## src/rtl/reg_file_param_if.sv

```systemverilog
// ---------------------------------------------------------------------------
// reg_file_param_if
// Bundles the register file's read, write, maintenance and dump signals.
//   master : the datapath or debug host. It drives addresses, write data,
//            requests and dump_ready. It receives read data and dump beats.
//   slave  : the register file itself.
// Signals:
//   read_reg1/2, read_data1/2   two combinational read ports
//   write_reg, reg_write,       one synchronous write port
//   write_data
//   clear_req, dump_req         maintenance requests, one-cycle pulses
//   busy                        sequencer is not idle
//   dump_valid/ready,           register dump stream
//   dump_addr/data
// ---------------------------------------------------------------------------
interface reg_file_param_if #(
    parameter int DATA_W = 32,
    parameter int ADDR_W = 3
);
    logic [ADDR_W-1:0] read_reg1;
    logic [ADDR_W-1:0] read_reg2;
    logic [DATA_W-1:0] read_data1;
    logic [DATA_W-1:0] read_data2;
    logic [ADDR_W-1:0] write_reg;
    logic              reg_write;
    logic [DATA_W-1:0] write_data;
    logic              clear_req;
    logic              dump_req;
    logic              busy;
    logic              dump_valid;
    logic              dump_ready;
    logic [ADDR_W-1:0] dump_addr;
    logic [DATA_W-1:0] dump_data;

    modport master (
        output read_reg1, read_reg2, write_reg, reg_write, write_data,
               clear_req, dump_req, dump_ready,
        input  read_data1, read_data2, busy, dump_valid, dump_addr, dump_data
    );

    modport slave (
        input  read_reg1, read_reg2, write_reg, reg_write, write_data,
               clear_req, dump_req, dump_ready,
        output read_data1, read_data2, busy, dump_valid, dump_addr, dump_data
    );
endinterface

```

## src/rtl/reg_file_param.sv

```systemverilog
// ---------------------------------------------------------------------------
// reg_file_param
// General-purpose register file for the MIPS datapath. It has DEPTH = 2**ADDR_W
// registers of DATA_W bits, two combinational read ports and one synchronous
// write port. Two features are optional: same-cycle write-to-read bypass, and
// a hard-wired zero register.
// A small sequencer handles maintenance:
//   CLEAR : writes 0 into every register, one register per cycle. It runs
//           after reset and on clear_req.
//   DUMP  : streams every register out over dump_valid/dump_ready.
// Ports:
//   clk    rising-edge clock
//   rst_n  synchronous, active-low reset. It forces the sequencer into CLEAR.
//   bus    reg_file_param_if.slave, which carries the read, write and dump
//          signals
// ---------------------------------------------------------------------------
module reg_file_param #(
    parameter int DATA_W   = 32,
    parameter int ADDR_W   = 3,
    parameter bit ZERO_REG = 1'b1,
    parameter bit BYPASS   = 1'b1
) (
    input  logic              clk,
    input  logic              rst_n,
    reg_file_param_if.slave   bus
);
    localparam int DEPTH = 2 ** ADDR_W;

    typedef enum logic [1:0] {
        IDLE  = 2'd0,
        CLEAR = 2'd1,
        DUMP  = 2'd2
    } state_t;

    state_t            r_state;
    state_t            w_state_nx;
    logic [ADDR_W-1:0] r_ptr;
    logic [ADDR_W-1:0] w_ptr_nx;
    logic [DATA_W-1:0] r_regs [DEPTH];

    logic w_ptr_last;
    logic w_in_clear;
    logic w_wr_en;
    logic w_force_zero;
    logic w_dump_valid;

    // Reads the array as it was last stored. This path has no bypass, and
    // register 0 reads as zero when ZERO_REG is set.
    function automatic logic [DATA_W-1:0] f_stored(
        input logic [ADDR_W-1:0] addr,
        input logic [DATA_W-1:0] regval
    );
        if (ZERO_REG && (addr == '0))
            return '0;
        return regval;
    endfunction

    // Architectural read. The zero-register rule is checked before bypass.
    function automatic logic [DATA_W-1:0] f_read(
        input logic [ADDR_W-1:0] addr,
        input logic [DATA_W-1:0] regval,
        input logic              wr,
        input logic [ADDR_W-1:0] waddr,
        input logic [DATA_W-1:0] wdata
    );
        if (ZERO_REG && (addr == '0))
            return '0;
        if (BYPASS && wr && (waddr == addr))
            return wdata;
        return regval;
    endfunction

    assign w_ptr_last = (r_ptr == {ADDR_W{1'b1}});
    assign w_in_clear = (r_state == CLEAR);

    // Normal writes are blocked in two cases: during reset and during the
    // clear sweep. This stops a stale write from landing after a register
    // has already been zeroed.
    assign w_wr_en = rst_n && bus.reg_write && !w_in_clear &&
                     !(ZERO_REG && (bus.write_reg == '0));

    // The visible outputs are also gated by rst_n. This keeps them at
    // defined values while reset is held, even before the first edge has
    // loaded the state register.
    assign w_force_zero = !rst_n || w_in_clear;
    assign w_dump_valid = rst_n && (r_state == DUMP);

    // -------------------------------------------------------------------
    // Sequencer: state register
    // -------------------------------------------------------------------
    always_ff @(posedge clk) begin
        if (!rst_n) begin
            r_state <= CLEAR;
            r_ptr   <= '0;
        end else begin
            r_state <= w_state_nx;
            r_ptr   <= w_ptr_nx;
        end
    end

    // -------------------------------------------------------------------
    // Sequencer: next state
    // -------------------------------------------------------------------
    always_comb begin
        w_state_nx = r_state;
        w_ptr_nx   = r_ptr;
        case (r_state)
            IDLE: begin
                // clear_req has priority when both requests arrive together.
                if (bus.clear_req) begin
                    w_state_nx = CLEAR;
                    w_ptr_nx   = '0;
                end else if (bus.dump_req) begin
                    w_state_nx = DUMP;
                    w_ptr_nx   = '0;
                end
            end
            CLEAR: begin
                if (w_ptr_last) begin
                    w_state_nx = IDLE;
                    w_ptr_nx   = '0;
                end else begin
                    w_ptr_nx = r_ptr + 1'b1;
                end
            end
            DUMP: begin
                // clear_req aborts the dump, even in a cycle where the
                // current beat is being accepted.
                if (bus.clear_req) begin
                    w_state_nx = CLEAR;
                    w_ptr_nx   = '0;
                end else if (bus.dump_ready) begin
                    if (w_ptr_last) begin
                        w_state_nx = IDLE;
                        w_ptr_nx   = '0;
                    end else begin
                        w_ptr_nx = r_ptr + 1'b1;
                    end
                end
            end
            default: begin
                w_state_nx = IDLE;
                w_ptr_nx   = '0;
            end
        endcase
    end

    // -------------------------------------------------------------------
    // Register array. Its contents are never reset directly; the clear
    // sweep zeroes them instead.
    // -------------------------------------------------------------------
    always_ff @(posedge clk) begin
        if (rst_n && w_in_clear)
            r_regs[r_ptr] <= '0;
        else if (w_wr_en)
            r_regs[bus.write_reg] <= bus.write_data;
    end

    // -------------------------------------------------------------------
    // Read ports and dump stream
    // -------------------------------------------------------------------
    assign bus.read_data1 = w_force_zero ? '0 :
        f_read(bus.read_reg1, r_regs[bus.read_reg1], bus.reg_write,
               bus.write_reg, bus.write_data);
    assign bus.read_data2 = w_force_zero ? '0 :
        f_read(bus.read_reg2, r_regs[bus.read_reg2], bus.reg_write,
               bus.write_reg, bus.write_data);

    assign bus.busy       = !rst_n || (r_state != IDLE);
    assign bus.dump_valid = w_dump_valid;
    assign bus.dump_addr  = w_dump_valid ? r_ptr : '0;
    // A beat carries the stored value. A write to the same register in the
    // same cycle only affects later beats.
    assign bus.dump_data  = w_dump_valid ? f_stored(r_ptr, r_regs[r_ptr]) : '0;

endmodule
```

## src/flat_wrapper.sv

```systemverilog
// flat-port wrapper written by rule: the top's interface ports become plain ports
module reg_file_param_flat 
#(
    parameter int DATA_W   = 32,
    parameter int ADDR_W   = 3,
    parameter bit ZERO_REG = 1'b1,
    parameter bit BYPASS   = 1'b1
)
  (clk, rst_n, bus_read_reg1, bus_read_reg2, bus_write_reg, bus_reg_write, bus_write_data, bus_clear_req, bus_dump_req, bus_dump_ready, bus_read_data1, bus_read_data2, bus_busy, bus_dump_valid, bus_dump_addr, bus_dump_data);
  reg_file_param_if #(.DATA_W(DATA_W), .ADDR_W(ADDR_W)) bus_i ();
  input  logic clk;
  input  logic rst_n;
  input wire logic [$bits(bus_i.read_reg1)-1:0] bus_read_reg1;
  input wire logic [$bits(bus_i.read_reg2)-1:0] bus_read_reg2;
  input wire logic [$bits(bus_i.write_reg)-1:0] bus_write_reg;
  input wire logic [$bits(bus_i.reg_write)-1:0] bus_reg_write;
  input wire logic [$bits(bus_i.write_data)-1:0] bus_write_data;
  input wire logic [$bits(bus_i.clear_req)-1:0] bus_clear_req;
  input wire logic [$bits(bus_i.dump_req)-1:0] bus_dump_req;
  input wire logic [$bits(bus_i.dump_ready)-1:0] bus_dump_ready;
  output wire logic [$bits(bus_i.read_data1)-1:0] bus_read_data1;
  output wire logic [$bits(bus_i.read_data2)-1:0] bus_read_data2;
  output wire logic [$bits(bus_i.busy)-1:0] bus_busy;
  output wire logic [$bits(bus_i.dump_valid)-1:0] bus_dump_valid;
  output wire logic [$bits(bus_i.dump_addr)-1:0] bus_dump_addr;
  output wire logic [$bits(bus_i.dump_data)-1:0] bus_dump_data;
  assign bus_i.read_reg1 = bus_read_reg1;
  assign bus_i.read_reg2 = bus_read_reg2;
  assign bus_i.write_reg = bus_write_reg;
  assign bus_i.reg_write = bus_reg_write;
  assign bus_i.write_data = bus_write_data;
  assign bus_i.clear_req = bus_clear_req;
  assign bus_i.dump_req = bus_dump_req;
  assign bus_i.dump_ready = bus_dump_ready;
  assign bus_read_data1 = bus_i.read_data1;
  assign bus_read_data2 = bus_i.read_data2;
  assign bus_busy = bus_i.busy;
  assign bus_dump_valid = bus_i.dump_valid;
  assign bus_dump_addr = bus_i.dump_addr;
  assign bus_dump_data = bus_i.dump_data;
  reg_file_param #(.DATA_W(DATA_W), .ADDR_W(ADDR_W), .ZERO_REG(ZERO_REG), .BYPASS(BYPASS)) u_core (.clk(clk), .rst_n(rst_n), .bus(bus_i));
endmodule
```

## config.mk

```make
export PLATFORM = ihp-sg13g2
export DESIGN_NAME = reg_file_param_flat
export DESIGN_NICKNAME = d
export VERILOG_FILES = /design/src/rtl/reg_file_param_if.sv /design/src/rtl/reg_file_param.sv /design/src/flat_wrapper.sv
export SDC_FILE = /design/constraint.sdc
export NUM_CORES = 1
export LEC_CHECK = 0
export ABC_AREA = 1
export ABC_CLOCK_PERIOD_IN_PS = 1800
export BUFFER_PORTS_ARGS = -buffer_cell sg13g2_buf_2
export CAP_MARGIN = 20
export CORE_MARGIN = 24
export CORE_UTILIZATION = 35
export CTS_CLUSTER_SIZE = 5
export DETAILED_ROUTE_END_ITERATION = 8
export SLEW_MARGIN = 20
export SYNTH_ARGS = -nofsm -noshare
export SYNTH_HDL_FRONTEND = slang
export SYNTH_SLANG_ARGS = --single-unit
```

## constraint.sdc

```tcl
create_clock -name clk -period 1.8 [get_ports clk]
set_input_delay 0.09 -clock clk [delete_from_list [all_inputs] [get_ports clk]]
set_output_delay 0.09 -clock clk [all_outputs]
set_load 0.01 [all_outputs]
```

After elaboration in Yosys (flattened, before gate mapping):

Memories as Yosys holds them, arrays and structs flattened. A register that Yosys moved wholly into a read port is not among the register bits.
Index checks and enable logic that the tools add are counted.

* bits in registers: 5
* bits in writable memories: 256
* bits of input ports: 47
* output and inout port bits: 101
* memories kept: 1

* add/sub/neg operators: 1
* equal/unequal tests: 7
* muxes and demuxes: 43
* reductions and logical operators: 20

Memory list
* u_core.r_regs: words 8, bits a word 32, rd ports 3, clocked after Yosys merged registers in 1, write ports 1, line reg_file_param.sv:39 `logic [DATA_W-1:0] r_regs [DEPTH];`

Operators by type and width (number)
* 2-to-1 mux 32 bit: 14
* OR reduction 32 bit: 1
* 2-to-1 mux 3 bit: 9
* 2-to-1 mux 1 bit: 13
* zero test 3 bit: 4
* 2-to-1 mux 2 bit: 5
* case mux 3 bit (3 select lines): 1
* logical AND 1 bit: 7
* == test 3 bit: 2
* != test 3 bit, second input constant: 2
* case mux 2 bit (3 select lines): 1
* adder 3 x 1 -> 3 bit, second input constant: 1
* == test 3 bit, second input constant: 1
* zero test 1 bit: 3
* == test 2 x 1 -> 1 bit, second input constant: 1
* == test 2 bit, second input constant: 1
* zero test 2 bit: 1
* logical OR 1 bit: 2
* AND reduction 2 bit: 1
* nonzero test 2 bit: 1

Depth between registers and ports, before layout:

Gate-level depths: netlist (run 1).

* word-level depth: 9
* depth in mapped cells: 15

Least setup slack after synthesis (run 1):

No wires, ideal clock.

* path type: reg-to-reg
* start point: reg u_core.r_state[0]
* end point: mem u_core.r_regs[3][30]
* setup time: 0.118 ns
* arrival time: 1.129 ns
* slack: 0.553 ns
* cell stages (with the launch flop): 14
* period minus slack after synthesis: 1.247 ns
* cells stage by stage: dfrbpq_1 > buf_4 > a21oi_2 > nand3_1 > buf_4 > buf_16 > nand2_2 > nand2_2 > nor2_2 > nand2_2 > buf_8 > buf_16 > nand2_2 > nand2_2

* word-level cells in the longest chain between the ends: 9
* elaborated cells on any way between the ends: 14
* classes of those cells: eq/ne (1); mux (8); reduce/logical (5)

RTL lines
* start: declaration: line reg_file_param.sv:35 `state_t r_state;`
* start signal: assignment: line reg_file_param.sv:96 `r_state <= w_state_nx;`
* == test 2 x 1 -> 1 bit *: line reg_file_param.sv:74 `assign w_in_clear = (r_state == CLEAR);`
* zero test 1 bit: line reg_file_param.sv:79 `assign w_wr_en = rst_n && bus.reg_write && !w_in_clear &&`
* logical AND 1 bit (2 in a row): line reg_file_param.sv:79
* 2-to-1 mux 1 bit: line reg_file_param.sv:155 `else if (w_wr_en)`
* 2-to-1 mux 1 bit: line reg_file_param.sv:153 `if (rst_n && w_in_clear)`
* 2-to-1 mux 1 bit (implied by the code): line reg_file_param.sv:156 `r_regs[bus.write_reg] <= bus.write_data;`
* OR reduction 32 bit (no source line)
* 2-to-1 mux 32 bit (no source line), or another cell as far along
* end: declaration: line reg_file_param.sv:39

Mark *: on every way between the ends. The rest lies on a longest branch, timed or not.

Worst setup path in the final report (run 1):

* start point: in bus_read_reg2[1]
* end point: out bus_read_data2[7]

* word-level cells in the longest chain between the ends: 7
* elaborated cells on any way between the ends: 11
* classes of those cells: eq/ne (1); mux (7); reduce/logical (2); memory (1)

RTL lines
* start: declaration: line flat_wrapper.sv:14 `input wire logic [$bits(bus_i.read_reg2)-1:0] bus_read_reg2;`
* == test 3 bit: line reg_file_param.sv:68 `if (BYPASS && wr && (waddr == addr))`
* logical AND 1 bit: line reg_file_param.sv:68
* 2-to-1 mux 1 bit (2 in a row): line reg_file_param.sv:68
* 2-to-1 mux 32 bit: line reg_file_param.sv:70 `return regval;`
* 2-to-1 mux 32 bit *: line reg_file_param.sv:68
* 2-to-1 mux 32 bit *: line reg_file_param.sv:165 `assign bus.read_data2 = w_force_zero ? '0 :`
* end: declaration: line flat_wrapper.sv:22 `output wire logic [$bits(bus_i.read_data2)-1:0] bus_read_data2;`

Mark *: on every way between the ends. The rest lies on a longest branch, timed or not. The select of a mux whose other input is x is not followed.

==> flow_summary.yaml, run 1 <==
synthesis:
  yosys.cell_count.top_type: "sg13g2_nand2_2"
  post_synth_num_cell_types: 28
  synth.cells.most_frequent: "376 x sg13g2_nand2_2, 351 x sg13g2_o21ai_1, 300 x sg13g2_nand2_1"
  yosys_register_bits: 264
  mappedNetlistArea_um2: 35800
  yosysTopAreaCellShare: 0.362
  synth.largest_area_cell: "sg13g2_dfrbpq_1"
  synth_top_flop_cell: "sg13g2_dfrbpq_1"
  ys_seq_area_frac: 0.362
  synth_area_leaders: "sg13g2_dfrbpq_1 36%, sg13g2_nand2_2 11%, sg13g2_o21ai_1 8.9%"
  syn_area_per_cell_um2: 13.6
  synthesis.instances: 2632
  synth_warnings: 1
clocking:
  clk_pin_slew_worst_paths_ns: 0.02
  cts.htree.levels: 3
  clock_latency_ns: 0.29
  tritoncts: "done"
  clkSinkCount: 264
  cts_inserted_buffers: 62
  cts-root-to-sink-buffers: 3
  cell_at_the_root_of_the_clock_tree: "sg13g2_buf_16"
die:
  std_cell_rows: 83
  die_width_um: 368
  die_y_um: 368
  design.die.area_um2: 135000
  placeable_core_region_um2: 100000
  io_pins: 148
  initial_core_util: 0.357
  well_tap_count: 0
global_route:
  grtUsageTotal: 0.0973
  grt_antenna_before_repair: 0
  grt-ovfl-total: 0
  via_count_of_the_first_global_routing_pass: 19668
  wire_length_of_the_first_global_routing_pass_um: 151000
  grt_start_max_net_pins: 9
sta:
  period_share: 0.962
  final_critical_path_setup_slack_ns: 0.0683
  clock_skew_ns: 0.00755
  timing.final.setup_violations: 0
  final.setup.tns_ns: 0
  fanout_violations: 0
  slew_worst_pin_ns: 0.402
  maxClockFrequency_mhz: 577
  finalHoldViolCount: 0
  finalCriticalPeriod_ns: 1.73
  worst_slew_margin_rel: 0.840
  total_count_of_max_transition_violations_in_the_final_report: 0
  fin_worst_hold_slack_ns: 0.0509
worst_setup_path:
  capturing_instance_or_port_of_the_critical_path: "bus_read_data2[7]"
  required_ns: 1.71
  worstReg2RegStart: "u_core.r_state[1]"
  worst_setup_path_category: "primary input to primary output"
  worst-path-max-fanout: 8
  critical_path.endpoint_type: "primary output"
  rrSetupSlack_ns: 0.11
  critical_path.reg2reg.endpoint: "u_core.r_regs[4][26]"
  worstPathArrival_ns: 1.64
  worstSetupStartpointType: "primary input"
  startpoint: "bus_read_reg2[1]"
  reg2reg_depth: 10
layout:
  area_growth_pct: 15.5
  nNetsFinal: 3277
  antenna_diodes: 0
  fillCellCount: 6469
  layout-drive-gt1-share: 0.234
  final_non_filler_cells: 3232
  final_cell_area_um2: 41300
pwr:
  cellPowerDensity_nw_per_um2: 426
  leak_pwr_nw: 3890
  worst_voltage_drop_across_the_vdd_grid_mv: 16.8
status:
  outcome: "completed"
drt:
  drc: 0
  detail-route-antenna-nets: 0
  avgRoutedWirePerCell_um: 31.9
  drt_pass_1_iters: 5
  detailroute.via_count: 19783
  route.detailed.vias_per_inst: 6.12
  route.final.wire_length_um: 103000
  drt_first_iter_violations: 1579
place:
  placedCellCount: 3148
  dp_hpwl_um: 81100
  placed_area_um2: 38000
  port_buffers: 147
  gp_congestion: 0.544
  pre_cts_ws_ns: 0.0287
flow_run:
  max-cap-violations: 0
worst_hold_path:
  hold_path.class: "primary input to flip-flop"
[sequential cells by signal (all words and copies together) (netlist names), named ones only]
name and cells:
u_core.r_ptr 3, u_core.r_regs 256, u_core.r_state 2
[what timing repair did]
item	4_1_cts	5_1_grt
endpoints found under the hold margin	2	0
gates resized for setup	8	20
setup buffers	0	16
hold buffers	2	0
setup endpoints to repair	37	217
cloned	0	0
pin swaps	0	3
[power by group]
| group | internal (mW) | switching, mW | total (mW) |
|---|---|---|---|
| combinational | 0.595 | 1.24 | 1.84 |
| sequential | 8.13 | 0.0983 | 8.23 |
| clock | 5.23 | 2.31 | 7.54 |
[cell usage in the layout, fill, tap and decap left out, types with 2 or more instances in the layout]
| cell type | count |
|---|---|
| sg13g2_nand2_2 | 376 |
| sg13g2_o21ai_1 | 351 |
| sg13g2_nand2_1 | 300 |
| sg13g2_tiehi | 264 |
| sg13g2_dfrbpq_1 | 262 |
| sg13g2_buf_1 | 257 |
| sg13g2_nand3_1 | 248 |
| sg13g2_buf_2 | 233 |
| sg13g2_a21oi_1 | 225 |
| sg13g2_inv_1 | 213 |
| sg13g2_a22oi_1 | 130 |
| sg13g2_nor2_1 | 122 |
| sg13g2_buf_16 | 65 |
| sg13g2_and2_1 | 43 |
| sg13g2_nor2b_1 | 30 |
| sg13g2_buf_8 | 26 |
| sg13g2_nor2_2 | 21 |
| sg13g2_buf_4 | 20 |
| sg13g2_nor4_1 | 13 |
| sg13g2_nor3_1 | 7 |
| sg13g2_inv_2 | 4 |
| sg13g2_a21oi_2 | 4 |
| sg13g2_nor2b_2 | 4 |
| sg13g2_xor2_1 | 3 |
| sg13g2_nand2b_1 | 3 |
| sg13g2_dfrbpq_2 | 2 |
| sg13g2_dlygate4sd3_1 | 2 |
[cell type report]
| cell class | count | area (um^2) | share of cell area |
|---|---|---|---|
| clock buffers | 65 | 2950 | 0.0714 |
| clock inverters | 1 | 5.44 | 0.000132 |
| inverters | 217 | 1220 | 0.0295 |
| multi-input cells | 1883 | 17400 | 0.421 |
| flip-flops and latches | 264 | 12900 | 0.313 |
| tie cells | 264 | 1920 | 0.0464 |
| repair buffers | 538 | 4920 | 0.119 |
[per-stage QoR]
stage	util	power, mW
finish	0.412	17.6
global route	0.412	18.0
CTS	0.409	17.5
detailed placement	0.379	10.0
global placement	0.379	10.0
floorplan	-	9.57
[worst min path at each step]
stage / depth (start not counted) / end / startpoint / slack [ns]
5_1_grt: 3 / flip-flop / rst_n / 0.002
6_report: 3 / flip-flop / rst_n / 0.05
2_1_floorplan: 2 / u_core.r_state[0] / bus_clear_req / 0.22
3_5_place_dp: 2 / u_core.r_regs[0][1] / u_core.r_regs[0][1] / 0.27
3_3_place_gp: 2 / u_core.r_regs[0][31] / u_core.r_regs[0][31] / 0.27
4_1_cts: 3 / flip-flop / rst_n / 0.002
[worst max-delay path: stages]
cell	delay, ns
sg13g2_buf_2	0.15
sg13g2_inv_1	0.17
sg13g2_nor3_1	0.14
sg13g2_buf_2	0.24
sg13g2_buf_1	0.31
sg13g2_a22oi_1	0.13
sg13g2_and2_1	0.11
sg13g2_nand2_1	0.08
sg13g2_a21oi_1	0.10
sg13g2_buf_2	0.11
[routing by layer]
layer | up-vias | GRT usage | wire (um)
Metal3 | 806 | 0.172 | 50100
Metal2 | 9115 | 0.215 | 47100
Metal5 | - | 0.00140 | 469
Metal1 | 9826 | - | -
Metal4 | 36 | 0.00495 | 5570
[cells by family (layout without fill, tap and decap cells)]
logic type	Yosys count	after routing	share of synthesized area
and+or+nand+nor	1168	1168	0.296
AOI/OAI and AO/OA	711	711	0.187
buffers and inverters	484	821	0.154
DFF	264	264	0.362
xor gates and xnor gates	3	3	0.00122
other	1	264	0.000203
muxes	1	1	0.000507
Power figures use the tool's default switching activity.
==> inputs of run 2 (changes only) <==
ABC_CLOCK_PERIOD_IN_PS = 1500   (was 1800)
clock period = 1.5 ns   (was 1.8 ns; I/O delays follow)
==> run 2 against run 1 <==
Net effect: the flow now finishes with violations (setup timing); sequential power grew 20%; first-iteration DRC count shrank 8.2%; power grew 21%; global-route usage shrank 0.072 points; sequential share of layout area shrank 1.8 points; register-to-register slack lost 0.15 ns; routed wire length grew 0.24%; critical path type is now flip-flop to flip-flop; critical endpoint is now u_core.r_regs[3][31]; largest cell class unchanged.
==> flow_summary.yaml, run 2 (synthesis results as in run 1) <==
sta:
  rsz_0062_raised_after_global_routing: "true"
  maxClockFrequency_mhz: 650
  total_count_of_max_transition_violations_in_the_final_report: 0
  final_critical_path_setup_slack_ns: -0.0391
  clock_skew_ns: 0.00870
  finalHoldViolCount: 0
  worst_slew_margin_rel: 0.866
  period_share: 1.03
  slew_worst_pin_ns: 0.336
  finalCriticalPeriod_ns: 1.54
  fanout_violations: 0
  timing.final.setup_violations: 100
die:
  placeable_core_region_um2: 100000
  die_y_um: 368
  die_width_um: 368
  design.die.area_um2: 135000
  well_tap_count: 0
  initial_core_util: 0.357
  io_pins: 148
  std_cell_rows: 83
layout:
  max_reg_flops: 256
  postLayoutCoreUtil: 0.437
  antenna_diodes: 0
  layout_common_cells: "376 x sg13g2_nand2_2, 351 x sg13g2_o21ai_1, 300 x sg13g2_nand2_1"
  nNetsFinal: 3335
  area_growth_pct: 22.6
  layout_commonest_cell: "sg13g2_nand2_2"
  reg.largest.list: "u_core.r_regs x256, u_core.r_ptr x3, u_core.r_state x2"
  fillCellCount: 6267
  layout-drive-gt1-share: 0.282
  regMostFlops: "u_core.r_regs"
drt:
  drt_pass_1_iters: 5
  drc: 0
  route.top_layer_used: "Metal5"
  route.final.wire_length_um: 103000
  metal2_length_um: 47200
  detailroute.via_count: 19946
  avgRoutedWirePerCell_um: 31.4
  detail-route-antenna-nets: 0
  dr_wl_metal3_um: 49900
  metal4_wirelength_um: 5960
  drt_first_iter_violations: 1450
  route.detailed.vias_per_inst: 6.06
pwr:
  p_sw_frac: 0.204
  p_sw_mw: 4.35
  power.sequential.fraction: 0.463
  cellPowerDensity_nw_per_um2: 486
  worst_voltage_drop_across_the_vdd_grid_mv: 37.3
  leak_pwr_nw: 3810
  combinationalPowerShare: 0.115
  cellInternalPower_mw: 17.0
  share_clk_of_total_power: 0.422
clocking:
  cts-root-to-sink-buffers: 3
  clk_pin_slew_worst_paths_ns: 0.02
  cts_inserted_buffers: 62
  cell_at_the_root_of_the_clock_tree: "sg13g2_buf_16"
  tritoncts: "done"
  cts.htree.levels: 3
  clock_latency_ns: 0.29
  clkSinkCount: 264
worst_hold_path:
  instance_count_along_the_most_critical_hold_path: 4
  hold_path.class: "primary input to flip-flop"
worst_setup_path:
  rrSetupSlack_ns: -0.04
  required_ns: 1.66
  worst-path-max-fanout: 8
  worstSetupStartpointType: "flip-flop"
  worst_setup_path_category: "flip-flop to flip-flop"
  critical_path.endpoint_type: "flip-flop"
  reg2reg_depth: 14
  worstPathArrival_ns: 1.70
global_route:
  grtUsageTotal: 0.0966
  wire_length_of_the_first_global_routing_pass_um: 150000
  grt_antenna_before_repair: 0
  via_count_of_the_first_global_routing_pass: 19663
  grt-ovfl-total: 0
  grt_start_max_net_pins: 9
place:
  port_buffers: 147
  dp_hpwl_um: 80600
  pre_cts_ws_ns: -0.171
  gp_congestion: 0.545
status:
  outcome: "complete, but fails checks"
  violations: "setup timing"
flow_run:
  max-cap-violations: 0
-- run 2: cell count changes in the layout (fill, tap and decap cells not counted), sizes merged --
| cell | before | now |
|---|---|---|
| buf | 601 | 658 |
| dlygate4sd3 | 2 | 3 |
-- run 2: power by group through the flow --
stage	sequential [mW]	combinational, mW	clock (mW)
global route	9.88	2.65	9.30
floorplan	9.90	1.59	0
CTS	9.87	2.38	9.00
global placement	9.94	2.24	0
finish	9.88	2.45	8.99
detailed placement	9.94	2.26	0
-- run 2: worst paths after layout --
path | end | start
max | u_core.r_regs[3][31] | u_core.r_state[1]
min | u_core.r_regs[1][26] | bus_write_data[26]
max reg2reg | u_core.r_regs[3][31] | u_core.r_state[1]
min reg2reg | u_core.r_regs[0][7] | u_core.r_regs[0][7]
-- run 2: what timing repair did --
item                                    CTS  global route
setup buffers                            30            12
endpoints found under the hold margin     6             0
endpoints found under the setup margin  149           340
pin swaps                                15             5
gates resized for setup                 152            32
hold buffers                              3             0
gates cloned                              0             0
-- run 2: worst max-delay path, cell delays in order, from the launching register on --
cell	delay (ns)
sg13g2_dfrbpq_2	0.19
sg13g2_inv_4	0.03
sg13g2_a21oi_2	0.10
sg13g2_buf_1	0.10
sg13g2_nand3_1	0.11
sg13g2_buf_4	0.14
sg13g2_nand2_2	0.04
sg13g2_nand2_2	0.07
sg13g2_nor2_2	0.10
sg13g2_buf_8	0.10
sg13g2_buf_2	0.08
sg13g2_buf_8	0.09
sg13g2_buf_2	0.11
sg13g2_nand3_1	0.09
sg13g2_nand2_1	0.06
-- run 2: area by class of cell --
cell class,instances,area (um^2),area share
Tie cell,264,1920,0.0437
Clock buffer,65,2950,0.0672
Multi-Input combinational cell,1883,17600,0.401
Sequential cell,264,12900,0.295
Clock inverter,1,5.44,0.000124
Timing Repair Buffer,596,7240,0.165
Inverter,217,1240,0.0282
-- run 2: per-stage QoR --
stage / hold slack [ns] / total power [mW] / cells / instance area (um^2) / TNS, ns
final: 0.118 / 21.3 / 3290 / 43900 / -1.34
after global routing: 0.0768 / 21.8 / 3290 / 43900 / -25.23
after CTS: 0.0663 / 21.3 / 3280 / 43600 / -2.94
after detailed placement: 0.267 / 12.2 / 3182 / 39300 / -2.71
after global placement: 0.264 / 12.2 / 3180 / 39300 / -0.0948
after floorplan: 0.205 / 11.5 / 2895 / 37700 / 0
-- run 2: per-layer routing --
metal,vias to the layer above,track usage
Metal4,35,0.00374
Metal1,9938,-
Metal3,805,0.171
Metal5,-,0.000175
Metal2,9168,0.216
==> inputs of run 3 (changes only) <==
CORE_MARGIN = 20   (was 24)
CTS_CLUSTER_SIZE = not set   (was 5)
PLACE_DENSITY_LB_ADDON = 0.25   (was not set)
==> run 3 against run 2 <==
Net effect: the run still ends with setup timing unresolved; via count up 1.1%; register-to-register slack worse by 0.02 ns; first-iteration DRC count down 7.3%; clock power is 20% lower; combinational power increased by 8%; non-clock buffer count increased by 29; cell area up 1.6%; critical path depth up 2; maximum frequency decreased by 1.5%; largest power group unchanged; highest routed layer unchanged.
==> flow_summary.yaml, run 3 (synthesis results as in run 1) <==
layout:
  layout-drive-gt1-share: 0.288
  fillCellCount: 6171
  area_growth_pct: 24.5
  final-seq-area_um2: 12900
  max_reg_flops: 256
  layout_commonest_cell: "sg13g2_nand2_2"
  antenna_diodes: 0
  reg.largest.list: "u_core.r_regs x256, u_core.r_ptr x3, u_core.r_state x2"
  layout_common_cells: "392 x sg13g2_nand2_2, 351 x sg13g2_o21ai_1, 284 x sg13g2_nand2_1"
  final_cell_area_um2: 44600
  multiInputGateArea_um2: 17600
  regMostFlops: "u_core.r_regs"
  nNetsFinal: 3344
sta:
  period_share: 1.04
  fin_worst_hold_slack_ns: 0.130
  timing.final.setup_violations: 108
  rsz_0062_raised_after_global_routing: "true"
  clock_skew_ns: 0.00575
  final.setup.tns_ns: -2.76
  finalHoldViolCount: 0
  maxClockFrequency_mhz: 640
  final_critical_path_setup_slack_ns: -0.0621
  slew_worst_pin_ns: 0.344
  worst_slew_margin_rel: 0.863
  fanout_violations: 0
  total_count_of_max_transition_violations_in_the_final_report: 0
  finalCriticalPeriod_ns: 1.56
drt:
  drc: 0
  route.final.wire_length_um: 106000
  drt_pass_1_iters: 5
  dr_wl_metal3_um: 53400
  route.top_layer_used: "Metal5"
  route.detailed.vias_per_inst: 6.11
  detail-route-antenna-nets: 0
  drt_first_iter_violations: 1344
  detailroute.via_count: 20171
  avgRoutedWirePerCell_um: 32.2
  metal4_wirelength_um: 6200
  metal2_length_um: 46500
place:
  pre_cts_ws_ns: -0.366
  dp_hpwl_um: 83300
  port_buffers: 147
  gp_congestion: 0.542
  placed_area_um2: 39200
clocking:
  clock_latency_ns: 0.28
  cts_inserted_buffers: 42
  clkSinkCount: 264
  tritoncts: "done"
  cts-root-to-sink-buffers: 3
  clk_pin_slew_worst_paths_ns: 0.03
  cts.htree.levels: 3
  cell_at_the_root_of_the_clock_tree: "sg13g2_buf_16"
die:
  placeable_core_region_um2: 100000
  die_y_um: 360
  std_cell_rows: 83
  die_width_um: 360
  io_pins: 148
  initial_core_util: 0.357
  well_tap_count: 0
  design.die.area_um2: 129000
worst_setup_path:
  worstSetupStartpointType: "flip-flop"
  required_ns: 1.66
  worstPathArrival_ns: 1.72
  critical_path.endpoint_type: "flip-flop"
  worst-path-max-fanout: 8
  worst_setup_path_category: "flip-flop to flip-flop"
global_route:
  grt-ovfl-total: 0
  wire_length_of_the_first_global_routing_pass_um: 153000
  grt_antenna_before_repair: 0
  grt_start_max_net_pins: 9
  via_count_of_the_first_global_routing_pass: 19872
  grtUsageTotal: 0.104
worst_hold_path:
  hold_path.class: "primary input to flip-flop"
pwr:
  cellPowerDensity_nw_per_um2: 441
  leak_pwr_nw: 3790
  worst_voltage_drop_across_the_vdd_grid_mv: 17.4
status:
  violations: "setup timing"
  outcome: "complete, but fails checks"
flow_run:
  max-cap-violations: 0
==> run 3: changes by cell type in the layout (fill, tap and decap cells not counted), sizes merged <==
cell | previous run | this run
inv | 218 | 217
buf | 658 | 671
==> run 3: critical path, cell delays in order, from the launching register on <==
cell and delay (ns):
sg13g2_dfrbpq_1 0.18, sg13g2_inv_2 0.04, sg13g2_buf_1 0.07, sg13g2_a21oi_2 0.07, sg13g2_nand3_1 0.13, sg13g2_buf_8 0.13
sg13g2_buf_1 0.08, sg13g2_nand2_2 0.04, sg13g2_nand2_2 0.07, sg13g2_nor2_2 0.09, sg13g2_buf_8 0.10, sg13g2_buf_1 0.08
sg13g2_nand2_2 0.06, sg13g2_buf_8 0.12, sg13g2_buf_16 0.09, sg13g2_nand2_2 0.03, sg13g2_nand2_2 0.04
==> run 3: routing by layer <==
metal	global-route usage	vias up
Metal1	-	9941
Metal3	0.191	918
Metal2	0.225	9293
Metal4	0.00367	19
Metal5	0.000451	-
==> run 3: cell type report <==
class / instances / area share
multi-input cells: 1883 / 0.396
clock buffers: 49 / 0.0499
flip-flops and latches: 264 / 0.290
repair buffers: 625 / 0.193
tie cells: 264 / 0.0430
inverters: 217 / 0.0277
==> run 3: path summary, 6_finish.rpt <==
path,slack (ns),cells after the start,to,startpoint
setup / recovery,-0.06,16,u_core.r_regs[4][28],u_core.r_state[1]
hold / removal,0.13,3,u_core.r_state[0],rst_n
setup reg to reg,-0.06,16,u_core.r_regs[4][28],u_core.r_state[1]
hold reg to reg,0.27,2,u_core.r_regs[0][3],u_core.r_regs[0][3]
==> run 3: through the flow <==
stage / util / power [mW] / std cells
after CTS: 0.422 / 19.3 / 3267
after detailed placement: 0.392 / 12.2 / 3197
after global placement: 0.392 / 12.1 / 3196
after floorplan: - / 11.5 / 2895
after global routing: 0.445 / 20.2 / 3302
final: 0.445 / 19.7 / 3302
==> run 3: where the power goes <==
group          switching (mW)  internal, mW
Clock                    2.40          4.75
Sequential              0.114          9.75
Combinational            1.60          1.04
==> run 3: timing repair <==
item | in CTS | in global routing
setup endpoints to repair | 212 | 336
hold buffers | 3 | 0
setup buffers | 20 | 42
pin swaps | 3 | 56
hold endpoints to repair | 6 | 0
gates resized for setup | 104 | 254
